### src/rtl/mul_operand_sequencer.sv
// Operand FIFO and sequencer feeding one 16x16 signed variable-latency multiplier.
// Optional feature macro: LATENCY_COUNT_EN adds lat_cycles / total_ops statistics outputs.
module mul_operand_sequencer #(
  parameter int unsigned DEPTH   = 4,
  parameter int unsigned TIMEOUT = 64
) (
  input  logic        clk,
  input  logic        rst_n,
  input  logic        in_valid,
  output logic        in_ready,
  input  logic [15:0] in_a,
  input  logic [15:0] in_b,
  output logic [15:0] mul_a,
  output logic [15:0] mul_b,
  output logic        mul_clear,
  output logic        mul_loaded,
  input  logic [31:0] mul_c,
  input  logic        mul_completed,
  output logic        out_valid,
  input  logic        out_ready,
  output logic [31:0] out_c,
  output logic        out_err,
  output logic        busy
`ifdef LATENCY_COUNT_EN
  ,
  output logic [7:0]  lat_cycles,
  output logic [15:0] total_ops
`endif
);

  localparam int unsigned AW = $clog2(DEPTH);
  localparam int unsigned TW = $clog2(TIMEOUT + 1);
  localparam logic [AW:0]   FULL_COUNT = (AW + 1)'(DEPTH);
  localparam logic [TW-1:0] TMO_LAST   = TW'(TIMEOUT - 1);

  typedef enum logic [1:0] {IDLE, CLEAR, RUN, DONE} state_t;

  state_t        state;
  logic [15:0]   mem_a [DEPTH];
  logic [15:0]   mem_b [DEPTH];
  logic [AW-1:0] wr_ptr;
  logic [AW-1:0] rd_ptr;
  logic [AW:0]   count;
  logic [TW-1:0] tmo_cnt;
  logic          push;
  logic          pop;

  assign in_ready = (count != FULL_COUNT);
  assign push     = in_valid && in_ready;
  assign pop      = (state == IDLE) && (count != '0);
  assign busy     = (state != IDLE);

  always_ff @(posedge clk) begin
    if (push) begin
      mem_a[wr_ptr] <= in_a;
      mem_b[wr_ptr] <= in_b;
    end
  end

  always_ff @(posedge clk) begin
    if (!rst_n) begin
      state      <= IDLE;
      wr_ptr     <= '0;
      rd_ptr     <= '0;
      count      <= '0;
      tmo_cnt    <= '0;
      mul_a      <= '0;
      mul_b      <= '0;
      mul_clear  <= 1'b0;
      mul_loaded <= 1'b0;
      out_valid  <= 1'b0;
      out_c      <= '0;
      out_err    <= 1'b0;
    end else begin
      if (push) wr_ptr <= wr_ptr + 1'b1;
      if (pop)  rd_ptr <= rd_ptr + 1'b1;
      case ({push, pop})
        2'b10:   count <= count + 1'b1;
        2'b01:   count <= count - 1'b1;
        default: ;
      endcase

      unique case (state)
        IDLE: begin
          if (pop) begin
            mul_a     <= mem_a[rd_ptr];
            mul_b     <= mem_b[rd_ptr];
            mul_clear <= 1'b1;
            state     <= CLEAR;
          end
        end
        CLEAR: begin
          // the clear pulse has wiped any stale completed flag before loaded rises
          mul_clear  <= 1'b0;
          mul_loaded <= 1'b1;
          tmo_cnt    <= '0;
          state      <= RUN;
        end
        RUN: begin
          tmo_cnt <= tmo_cnt + 1'b1;
          if (mul_completed) begin
            out_c      <= mul_c;
            out_err    <= 1'b0;
            out_valid  <= 1'b1;
            mul_loaded <= 1'b0;
            state      <= DONE;
          end else if (tmo_cnt == TMO_LAST) begin
            out_c      <= '0;
            out_err    <= 1'b1;
            out_valid  <= 1'b1;
            mul_loaded <= 1'b0;
            state      <= DONE;
          end
        end
        DONE: begin
          if (out_ready) begin
            out_valid <= 1'b0;
            state     <= IDLE;
          end
        end
      endcase
    end
  end

`ifdef LATENCY_COUNT_EN
  always_ff @(posedge clk) begin
    if (!rst_n) begin
      lat_cycles <= '0;
      total_ops  <= '0;
    end else begin
      // RUN length includes the cycle that leaves RUN
      if (state == RUN && (mul_completed || tmo_cnt == TMO_LAST))
        lat_cycles <= 8'(tmo_cnt + 1'b1);
      if (state == DONE && out_ready)
        total_ops <= total_ops + 1'b1;
    end
  end
`endif

endmodule

### config.mk
export PLATFORM = ihp-sg13g2
export DESIGN_NAME = mul_operand_sequencer
export DESIGN_NICKNAME = d
export VERILOG_FILES = /design/src/rtl/mul_operand_sequencer.sv
export SDC_FILE = /design/constraint.sdc
export NUM_CORES = 1
export LEC_CHECK = 0
export BUFFER_PORTS_ARGS = -buffer_cell sg13g2_buf_2
export CAP_MARGIN = 20
export CORE_MARGIN = 25
export CORE_UTILIZATION = 41
export DETAILED_ROUTE_END_ITERATION = 7
export HOLD_SLACK_MARGIN = 0.08
export PLACE_DENSITY_LB_ADDON = 0.05
export SLEW_MARGIN = 5
export SYNTH_ARGS = -nofsm -noshare
export SYNTH_HDL_FRONTEND = slang
export SYNTH_SLANG_ARGS = --single-unit
### constraint.sdc
create_clock -name clk -period 1.1 [get_ports clk]
set_input_delay 0.11 -clock clk [delete_from_list [all_inputs] [get_ports clk]]
set_output_delay 0.11 -clock clk [all_outputs]
set_load 0.01 [all_outputs]
### Word-level counts from Yosys, hierarchy flattened

Memory sizes are Yosys's and may differ from the RTL's. A register that Yosys moved wholly into a read port is not among the register bits.
Index checks and enable logic that the tools add are counted.

* word-level logic and storage cells: 66
* input bits: 69
* memories: 2
* output and inout port bits: 70
* bits in writable memories: 128
* register bits after elaboration: 52

Memory list
* mem_a: depth 4, width 16, rd ports 1, clocked after Yosys merged registers in 1, write ports 1, line 39 `logic [15:0] mem_a [DEPTH];`
* mem_b: depth 4, width 16, rd ports 1, clocked after Yosys merged registers in 1, write ports 1, line 40 `logic [15:0] mem_b [DEPTH];`

* muxes and demuxes: 21
* $add $sub $neg: 5
* reduce and logical (&&, ||, !) cells: 18
* eq/ne operators: 10

Operators by type and width (count)
* $mux W32: 2
* $pmux W7 S2: 1
* $reduce_bool A2 Y1: 6
* $mux W1: 9
* $mux W2: 4
* $pmux W2 S4: 1
* $reduce_and A2 Y1: 4
* $add A7 B1 Y7 const B: 1
* $eq A7 B6 Y1 const B: 1
* $eq A2 B2 Y1 const B: 3
* $ne A3 B3 Y1 const B: 2
* $pmux W1 S2: 3
* $pmux W3 S2: 1
* $reduce_and A3 Y1: 2
* $add A2 B1 Y2 const B: 2
* $eq A2 B1 Y1 const B: 2
* $ne A2 B2 Y1 const B: 2
* $add A3 B1 Y3 const B: 1
* $reduce_bool A3 Y1: 1
* $sub A3 B1 Y3 const B: 1
* $logic_and A1 B1 Y1: 2
* $logic_not A1 Y1: 2
* $logic_not A2 Y1: 1

### Longest topological paths before layout

Gate-level depths: netlist of run 1.

* word-level depth: 4
* gate-level depth with buffers: 7
* depth with buffers taken out: 5

### Worst setup path after synthesis of run 1

No wires, ideal clock.

* path type: reg2reg
* start: register state[1]
* end: register mul_a[10] (read register of mem_a)
* stages on the path, launching flop included: 8
* period minus slack after synthesis: 1.046 ns
* library setup time: 0.128 ns
* required time: 0.972 ns
* buffers on the path: 2
* path slack: 0.054 ns
* arrival time: 0.918 ns
* cells stage by stage: dfrbpq_1 -> buf_16 -> nor2_2 -> inv_8 -> nor3_2 -> buf_8 -> nand2_2 -> o21ai_1

* longest elaborated chain between the ends: 3

RTL lines
* start: declaration: line 38 `state_t state;`
* start signal: assignment: line 62 `state <= IDLE;`
* start signal: assignment: line 89 `state <= CLEAR;`
* start signal: assignment: line 97 `state <= RUN;`
* $logic_not A2 Y1 *: line 50, 83
* $logic_and A1 B1 Y1: line 50 `assign pop = (state == IDLE) && (count != '0);`
* $reduce_and A2 Y1 (no source line) *
* end: declaration: line 13 `output logic [15:0] mul_a,`

Mark *: on every way between the ends. The rest lies on a longest branch, timed or not.
A chain may end at the register's enable or synchronous reset.

### Final worst setup path of run 1

* start: register count[0]
* end: memory mem_a[1][7]

* longest elaborated chain between the ends: 4

RTL lines
* start: declaration: line 43 `logic [AW:0] count;`
* start signal: assignment: line 78 `2'b10: count <= count + 1'b1;`
* start signal: assignment: line 79 `2'b01: count <= count - 1'b1;`
* $ne A3 B3 Y1: line 48 `assign in_ready = (count != FULL_COUNT);`
* $logic_and A1 B1 Y1: line 49 `assign push = in_valid && in_ready;`
* $mux W1: line 54 `if (push) begin`
* $mux W1 (not written as such): line 55 `mem_a[wr_ptr] <= in_a;`
* end: declaration: line 39

Every way passes these cells.

==> results of run 1 <==
[area by class of cell]
class | count | area (µm²)
fillers | 2228 | 18600
multi-input cells | 462 | 6490
tie cells | 212 | 1540
clock inverters | 1 | 10.9
flip-flops and latches | 212 | 10400
repair buffers | 313 | 3780
inverters | 40 | 230
clock buffers | 33 | 1390
[cell families after synthesis]
| group | after synthesis | synth area share, % |
|---|---|---|
| AO/OA/AOI/OAI | 126 | 6.55 |
| XOR/XNOR | 3 | 0.244 |
| buffers and inverters | 105 | 5.51 |
| flip-flops | 212 | 58.2 |
| multiplexers | 162 | 20.0 |
| other | 1 | 0.0406 |
| AND/OR/NAND/NOR | 171 | 9.45 |
[power groups by stage]
stage	Clock [mW]	Combinational (mW)	Sequential, mW
after global placement	0	3.87	13.6
after detailed placement	0	3.89	13.6
after global routing	6.66	4.49	13.7
after CTS	6.37	4.08	13.6
after floorplan	0	2.78	13.5
final	6.25	4.13	13.5
[worst reg2reg max path: stages, from the launching register on]
cell	delay [ps]
dfrbpq_2	200
nor2_2	40
a21oi_2	110
buf_1	100
nand3b_1	110
buf_8	130
buf_8	100
mux2_1	130
[timing repair]
action	CTS	global route
hold endpoints to repair	155	5
gates resized for setup	7	30
setup buffers	4	14
setup endpoints to repair	53	152
pin swaps	4	8
hold buffers	57	2
[flip-flops by register name, indices dropped and copies added (netlist names), 2 cells and up]
name and flops:
count 3, mul_a 16, rd_ptr 2, state 2, out_c 32, mem_b 64, wr_ptr 2, tmo_cnt 7
mul_b 16, mem_a 64
[worst max path at each step]
stage,from,endpoint,slack [ps],depth (start not counted)
after floorplan,state[1],mul_a[10],50,7
after global placement,in_valid,mem_b[3][14],-80,6
after detailed placement,in_valid,mem_a[3][3],-90,6
after CTS,count[0],mem_a[1][7],-4,7
after global routing,count[0],mem_a[3][12],-20,6
final,count[0],mem_a[1][7],60,7
[routing by layer]
metal	vias up	routed length, µm
Metal2	2905	17900
Metal1	3710	-
Metal5	-	0
Metal3	30	15100
Metal4	0	138
[cells in the final DEF (no fill, tap or decap), drive strengths merged, types with 2 or more instances in the layout]
cell / count
dfrbpq: 212
nand3: 9
xnor2: 3
nand3b: 7
and3: 35
nand2b: 5
nand4: 2
mux4: 32
mux2: 130
nor2: 48
buf: 287
tiehi: 212
inv: 41
and2: 5
nor3: 6
dlygate4sd3: 59
a22oi: 4
o21ai: 79
nand2: 43
a221oi: 2
a21oi: 40
nor2b: 7
[through the flow]
step / hold slack (ps) / instances / TNS (ps)
floorplan: 239 / 991 / 0
global placement: 287 / 1162 / -1450
detailed placement: 288 / 1163 / -1950
CTS: 14.2 / 1258 / -7.34
global route: 81.1 / 1273 / -62.5
finish: 101 / 1273 / 0
==> results_dict.tcl, run 1 <==
set metrics [dict create \
    numCtsBuffers 32 \
    hold_class "input pin to flop" \
    clock_sinks 212 \
    clkPwrFrac_pct 26.2 \
    endpoint_kind "flop" \
    yosys-top-cells-count "212 x dfrbpq_1, 130 x mux2_1, 79 x o21ai_1" \
    portBuffers 138 \
    status "finished, final reports clean" \
    final_cell_area_um2 23800 \
    r2r-end "mem_a[1][7]" \
    hold-path-endpoint "out_c[27]" \
    antenna_found_initial 0 \
    critPathLaunchType "flop" \
    rrSetupSlack_ps 60 \
    ios 139 \
    drc 0 \
    yosysTopAreaCell "dfrbpq_1" \
    skew_ps 9.31 \
    p_switching_mw 4.47 \
    peakVddDrop_mv 10.3 \
    grt_max_degree 9 \
    grtUsagemetal2_pct 15.5 \
    worst_path_max_delay_cell "dfrbpq_2" \
    comb_power_share_pct 17.3 \
    fanout_violations 0 \
    top_usage_layer "Metal2" \
    worst_pin_slew_ps 226 \
    antenna_cells 0 \
    antenna_left 0 \
    synth.distinct_cells 35 \
    slew_viol_final 0 \
    synth-main-ff-cell "dfrbpq_1" \
    overflow 0 \
    timing.final.ws_setup_ps 61.1 \
    rsz0062_at_grt "true" \
    internal_power_mw 19.4 \
    period_share_pct 94.4 \
    power.total_mw 23.9 \
    taps 0 \
    cts-root-buf "buf_8" \
    layout-area-overhead-vs-synth_pct 33.5 \
    postPlaceCellArea_um2 21100 \
    dpl.hpwl_mm 24.9 \
    hold_path_depth 4 \
    start_util_pct 42.1 \
    core_um2 42400 \
    power.leakage_nw 1340 \
    drtIter0Drc 250 \
    cpMostUsedCell "buf_8" \
    die_area_um2 66900 \
    post_drt_wl_per_cell_um 26.0 \
    utilization_pct 56.2 \
    hp-start "mul_c[27]" \
    max_stage_delay_ps 200 \
    required_ps 1280 \
    crit_type "flop to flop" \
    p_seq_share_pct 56.6 \
    cts.clk_slew.worst_paths_ps 30 \
    critical_path.top_delay_family "buffers and inverters" \
    synth_area_per_cell_um2 22.9 \
    die_w_um 259 \
    worstPathMaxFanout 8 \
    drive_gt1_share_pct 22.3 \
    grt_use_metal3_pct 10.9 \
    synth_top_area_share_pct 58.2 \
    drt_first_pass_iters 4 \
    rows 54 \
    hold_violations 0 \
    clockBufferDepth 3 \
    synth.area.top_cells "dfrbpq_1 58%, mux2_1 13%, mux4_1 6.8%, o21ai_1 4.0%, and3_1 2.5%" \
    critPathArrivalTime_ps 1220 \
    grt_pass1_wl_mm 50.7 \
    final_nets 1342 \
    cts_tree "done" \
    cap_violations 0 \
    p_sw_share_pct 18.7 \
    totalWireLength_mm 33.1 \
    synthCells 780 \
    gp_congestion 0.507 \
    routed-via-count 6645 \
    yosysMostFrequentCell "dfrbpq_1" \
    clk_latency_ps 300 \
    yosysSeqAreaShare_pct 58.2 \
    path_cells "nor2_2 -> a21oi_2 -> buf_1 -> nand3b_1 -> buf_8 -> buf_8 -> mux2_1" \
    cts-htree-levels 2 \
    maxSlewHeadroom_pct 91.0 \
    synth_area_um2 17900 \
    avgViaCountPerCell 5.22 \
    setup_viol 0 \
    timing.fmax_ghz 0.963 \
    pre_cts_ws_ps -94.0 \
    grt_pass1_vias 7343 \
    die-height_um 259 \
    grt_usage_pct 6.50 \
    cp.buffers_inverters 3 \
    yosys_warnings 1 \
    p_per_area_nw_per_um2 1000 \
    rr_startpoint "count[0]" \
    r2r_cells 7 \
    period_needed_ps 1040 \
    synth_seq_cells 212 \
    metal4_usage_pct 0 \
]
Note: power is estimated with default switching activity, not from simulation.
==> run 2, diff against run 1 <==
--- a/config.mk
+++ b/config.mk
@@ -7,11 +7,13 @@
 export LEC_CHECK = 0
 export BUFFER_PORTS_ARGS = -buffer_cell sg13g2_buf_2
 export CAP_MARGIN = 20
+export CELL_PAD_IN_SITES_DETAIL_PLACEMENT = 0
+export CELL_PAD_IN_SITES_GLOBAL_PLACEMENT = 1
 export CORE_MARGIN = 25
 export CORE_UTILIZATION = 41
 export DETAILED_ROUTE_END_ITERATION = 7
 export HOLD_SLACK_MARGIN = 0.08
-export PLACE_DENSITY_LB_ADDON = 0.05
+export PLACE_DENSITY_LB_ADDON = 0.2
 export SLEW_MARGIN = 5
 export SYNTH_ARGS = -nofsm -noshare
 export SYNTH_HDL_FRONTEND = slang
==> constraint.sdc (replaced) <==
create_clock -name clk -period 1.23 [get_ports clk]
set_input_delay 0.123 -clock clk [delete_from_list [all_inputs] [get_ports clk]]
set_output_delay 0.123 -clock clk [all_outputs]
set_load 0.01 [all_outputs]
==> results_dict.tcl, run 2 (same netlist as run 1, synthesis figures left out) <==
set metrics [dict create \
    hold_path_depth 4 \
    drtIter0Drc 270 \
    clk_latency_ps 300 \
    wl_metal4_um 236 \
    fanout_violations 0 \
    period_needed_ps 1110 \
    tns_ps 0 \
    antenna_found_initial 0 \
    rr_startpoint "count[0]" \
    final_cell_area_um2 23000 \
    drt_first_pass_iters 4 \
    fin_cells 1239 \
    clockBufferDepth 3 \
    cap_violations 0 \
    rows 54 \
    hold_violations 0 \
    cts-htree-levels 2 \
    avgViaCountPerCell 5.30 \
    grt_pass1_wl_mm 50.0 \
    rsz0062_at_grt "false" \
    timing.final.ws_setup_ps 122 \
    largestRegisters "mem_a: 64 flops, mem_b: 64 flops, out_c: 32 flops" \
    setup_viol 0 \
    ios 139 \
    timing.fmax_ghz 0.902 \
    die_area_um2 66900 \
    cts_tree "done" \
    most-common-layout-cells "212 x dfrbpq_1, 212 x tiehi, 169 x buf_2" \
    core_um2 42400 \
    numCtsBuffers 32 \
    peakVddDrop_mv 7.92 \
    comb_power_share_pct 16.4 \
    worst_pin_slew_ps 319 \
    p_switching_mw 3.99 \
    hold_class "input pin to flop" \
    maxSlewHeadroom_pct 87.3 \
    cts-root-buf "buf_8" \
    gp_congestion 0.495 \
    power.leakage_nw 1360 \
    p_seq_share_pct 57.2 \
    overflow 0 \
    taps 0 \
    status "finished, final reports clean" \
    max_stage_delay_ps 180 \
    place_inst 1161 \
    start_util_pct 42.1 \
    skew_ps 9.45 \
    crit_type "flop to flop" \
    routed-via-count 6572 \
    antenna_left 0 \
    slew_viol_final 0 \
    grt_max_degree 9 \
    r2r_cells 6 \
    required_ps 1390 \
    dpl.hpwl_mm 24.8 \
    critPathArrivalTime_ps 1270 \
    grt_usage_pct 6.43 \
    crit_start "count[0]" \
    critical_path_depth 6 \
    post_drt_wl_per_cell_um 26.4 \
    p_sw_share_pct 18.8 \
    totalWireLength_mm 32.6 \
    critPathLaunchType "flop" \
    worstPathMaxFanout 8 \
    portBuffers 138 \
    metal2_length_mm 18.0 \
    critical_path.top_delay_family "buffers and inverters" \
    internal_power_mw 17.2 \
    antenna_cells 0 \
    final_nets 1308 \
    postPlaceCellArea_um2 20900 \
    clkPwrFrac_pct 26.4 \
    p_per_area_nw_per_um2 919 \
    die-height_um 259 \
    cts.clk_slew.worst_paths_ps 30 \
    pre_cts_ws_ps 34.9 \
    power.total_mw 21.2 \
    drc 0 \
    clock_sinks 212 \
    worst_path_max_delay_cell "dfrbpq_1" \
    hp-start "mul_c[7]" \
    path_cells "buf_1 -> nor3_2 -> o21ai_1 -> buf_1 -> buf_2 -> o21ai_1" \
    period_share_pct 90.1 \
    endpoint_kind "flop" \
    die_w_um 259 \
    layout-area-overhead-vs-synth_pct 29.0 \
    cp.buffers_inverters 3 \
    wl_metal3_mm 14.5 \
    fillers 2311 \
    drive_gt1_share_pct 21.2 \
    grt_pass1_vias 7253 \
]
run 2: changes by cell type in the layout (fill, tap and decap cells not counted), moves of 4 or more:
cell / delta
buf_2: +7
buf_8: -12
buf_1: -5
buf_16: -5
buf_4: -4
dfrbpq_1: +4
dlygate4sd3_1: -15
dfrbpq_2: -4
run 2: through the flow:
step                hold slack [ps]  utilization [%]
finish                          104             54.3
global route                   84.1             54.3
CTS                            80.6             54.3
detailed placement              290             49.3
global placement                286             49.3
floorplan                       252                -
run 2: area by class of cell:
class | count | area [µm²] | share of cell area [%]
clock buffer | 33 | 1390 | 6.03
clock inverter | 1 | 10.9 | 0.0473
inverter | 40 | 230 | 1.00
multi-input combinational | 462 | 6480 | 28.1
sequential | 212 | 10400 | 45.1
tie | 212 | 1540 | 6.68
timing repair buffer | 279 | 3000 | 13.0
run 2: worst paths after layout:
kind	end	slack, ps
setup / recovery	mul_b[12]	120
hold / removal	out_c[7]	100
setup reg to reg	mul_b[12]	120
hold reg to reg	mul_a[5]	290
run 2: timing repair:
item,4_1_cts,5_1_grt
hold endpoints to repair,140,0
endpoints found under the setup margin,0,10
setup buffers,0,0
gates resized for setup,0,1
hold buffers,44,0
run 2: power groups by stage:
| stage | Sequential, mW | Combinational [mW] | Clock (mW) |
|---|---|---|---|
| 3_5_place_dp | 12.2 | 3.41 | 0 |
| 6_report | 12.1 | 3.47 | 5.59 |
| 2_1_floorplan | 12.0 | 2.49 | 0 |
| 4_1_cts | 12.1 | 3.52 | 5.70 |
| 3_3_place_gp | 12.2 | 3.39 | 0 |
| 5_1_grt | 12.2 | 3.80 | 5.94 |
run 2: tightest hold or removal path, stage by stage:
cell and delay, ps:
buf_2 60, and3_1 90, o21ai_1 80, a21oi_1 30
run 2: layer usage:
layer   global-route usage, %  share of wire, %  vias to the layer above
Metal1                      -                 -                     3645
Metal2                   15.8                55                     2899
Metal3                   10.5                44                       28
Metal4                      0              0.72                        0
Metal5                      0                 0                        -
==> run 3, diff against run 2 <==
--- a/config.mk
+++ b/config.mk
@@ -11,6 +11,7 @@
 export CELL_PAD_IN_SITES_GLOBAL_PLACEMENT = 1
 export CORE_MARGIN = 25
 export CORE_UTILIZATION = 41
+export CTS_BUF_LIST = sg13g2_buf_4
 export DETAILED_ROUTE_END_ITERATION = 7
 export HOLD_SLACK_MARGIN = 0.08
 export PLACE_DENSITY_LB_ADDON = 0.2
==> results_dict.tcl, run 3 (same netlist as run 1, synthesis figures left out) <==
set metrics [dict create \
    max_stage_delay_ps 380 \
    skew_ps 17.6 \
    fanout_violations 0 \
    critPathLaunchType "input pin" \
    hold_class "input pin to flop" \
    cts-htree-levels 3 \
    drt_first_pass_iters 4 \
    grt_usage_pct 6.62 \
    required_ps 1480 \
    drtIter0Drc 265 \
    status "finished, final reports clean" \
    metal2_length_mm 18.4 \
    clockBufferDepth 3 \
    largestRegisters "mem_a: 64 flops, mem_b: 64 flops, out_c: 32 flops" \
    fillers 2356 \
    endpoint_kind "flop" \
    gp_congestion 0.495 \
    numCtsBuffers 48 \
    crit_type "input pin to flop" \
    peakVddDrop_mv 4.32 \
    period_share_pct 92.1 \
    avgViaCountPerCell 5.25 \
    drive_gt1_share_pct 21.8 \
    maxSlewHeadroom_pct 87.5 \
    ios 139 \
    cp.buffers_inverters 4 \
    crit_start "in_valid" \
    portBuffers 138 \
    most-common-layout-cells "212 x dfrbpq_1, 212 x tiehi, 169 x buf_2" \
    layout-area-overhead-vs-synth_pct 28.0 \
    critical_path.top_delay_family "buffers and inverters" \
    tns_ps 0 \
    worst_pin_slew_ps 314 \
    cts-root-buf "buf_4" \
    final_nets 1347 \
    p_per_area_nw_per_um2 822 \
    core_um2 42400 \
    start_util_pct 42.1 \
    hp-start "rst_n" \
    grt_pass1_wl_mm 51.1 \
    rrSetupSlack_ps 110 \
    power.total_mw 18.8 \
    worstPathMaxFanout 8 \
    clk_latency_ps 380 \
    rr_startpoint "count[0]" \
    routed-via-count 6805 \
    place_inst 1161 \
    cts.clk_slew.worst_paths_ps 40 \
    antenna_found_initial 0 \
    hold_violations 0 \
    period_needed_ps 1130 \
    antenna_cells 0 \
    power.leakage_nw 1350 \
    path_cells "dlygate4sd3_1 -> buf_2 -> inv_1 -> a21oi_2 -> and3_2 -> buf_4 -> mux2_1" \
    taps 0 \
    wl_metal4_um 324 \
    setup_viol 0 \
    cts_tree "done" \
    grt_max_degree 9 \
    wl_metal3_mm 14.6 \
    die_area_um2 66900 \
    overflow 0 \
    antenna_left 0 \
    rsz0062_at_grt "false" \
    post_drt_wl_per_cell_um 25.7 \
    cap_violations 0 \
    worst_path_max_delay_cell "dlygate4sd3_1" \
    post-cts-setup-buffers 0 \
    clock_sinks 212 \
    totalWireLength_mm 33.3 \
    slew_viol_final 0 \
    fin_cells 1297 \
    dpl.hpwl_mm 24.8 \
    timing.fmax_ghz 0.883 \
    drc 0 \
    die-height_um 259 \
    rows 54 \
    grt_pass1_vias 7449 \
    die_w_um 259 \
    critPathArrivalTime_ps 1380 \
]
run 3: changes by cell type in the layout (fill, tap and decap cells not counted):
| cell | change |
|---|---|
| inv_4 | -1 |
| buf_8 | -5 |
| inv_1 | +17 |
| dlygate4sd3_1 | +23 |
| buf_1 | -2 |
| buf_16 | -28 |
| buf_4 | +51 |
| inv_2 | +3 |
run 3: path summary, 6_finish.rpt:
path                        to  cells after the start
setup / recovery  mem_b[3][14]                      7
hold / removal       mul_b[15]                      4
setup reg to reg     mul_b[14]                      6
hold reg to reg       mul_a[5]                      2
run 3: timing repair:
item / 4_1_cts / 5_1_grt
setup endpoints to repair: 0 / 18
endpoints found under the hold margin: 167 / 0
hold buffers: 67 / 0
gates resized for setup: 0 / 5
run 3: power by group:
part	switching [mW]	internal [mW]
combinational	1.44	2.08
clock	1.69	1.52
sequential	0.552	11.5
total	3.69	15.1
run 3: tightest hold or removal path: cells and delay by family:
kind,cells,cell delay (ps)
AO/OA/AOI/OAI,2,130
buffers and inverters,2,200
run 3: final cells by class:
type / count / area [µm²] / share of cell area, %
sequential: 212 / 10400 / 45.5
clock inverter: 20 / 114 / 0.500
timing repair buffer: 302 / 3390 / 14.8
tie: 212 / 1540 / 6.73
inverter: 40 / 230 / 1.01
multi-input combinational: 462 / 6480 / 28.4
clock buffer: 49 / 711 / 3.11
run 3: stage by stage:
step / cell area (µm²) / setup slack (ps) / utilization, % / hold WS [ps]
5_1_grt: 22800 / 6.92 / 53.9 / 91.0
4_1_cts: 22800 / 20.0 / 53.8 / 101
2_1_floorplan: 19400 / 184 / - / 252
3_5_place_dp: 20900 / 34.9 / 49.3 / 290
3_3_place_gp: 20900 / 70.6 / 49.3 / 286
6_report: 22800 / 97.5 / 53.9 / 119
run 3: per-layer routing:
| metal | global-route usage, % | part of all wire, % |
|---|---|---|
| Metal3 | 10.6 | 44 |
| Metal2 | 16.5 | 55 |
| Metal5 | 0 | 0 |
| Metal4 | 0 | 0.97 |
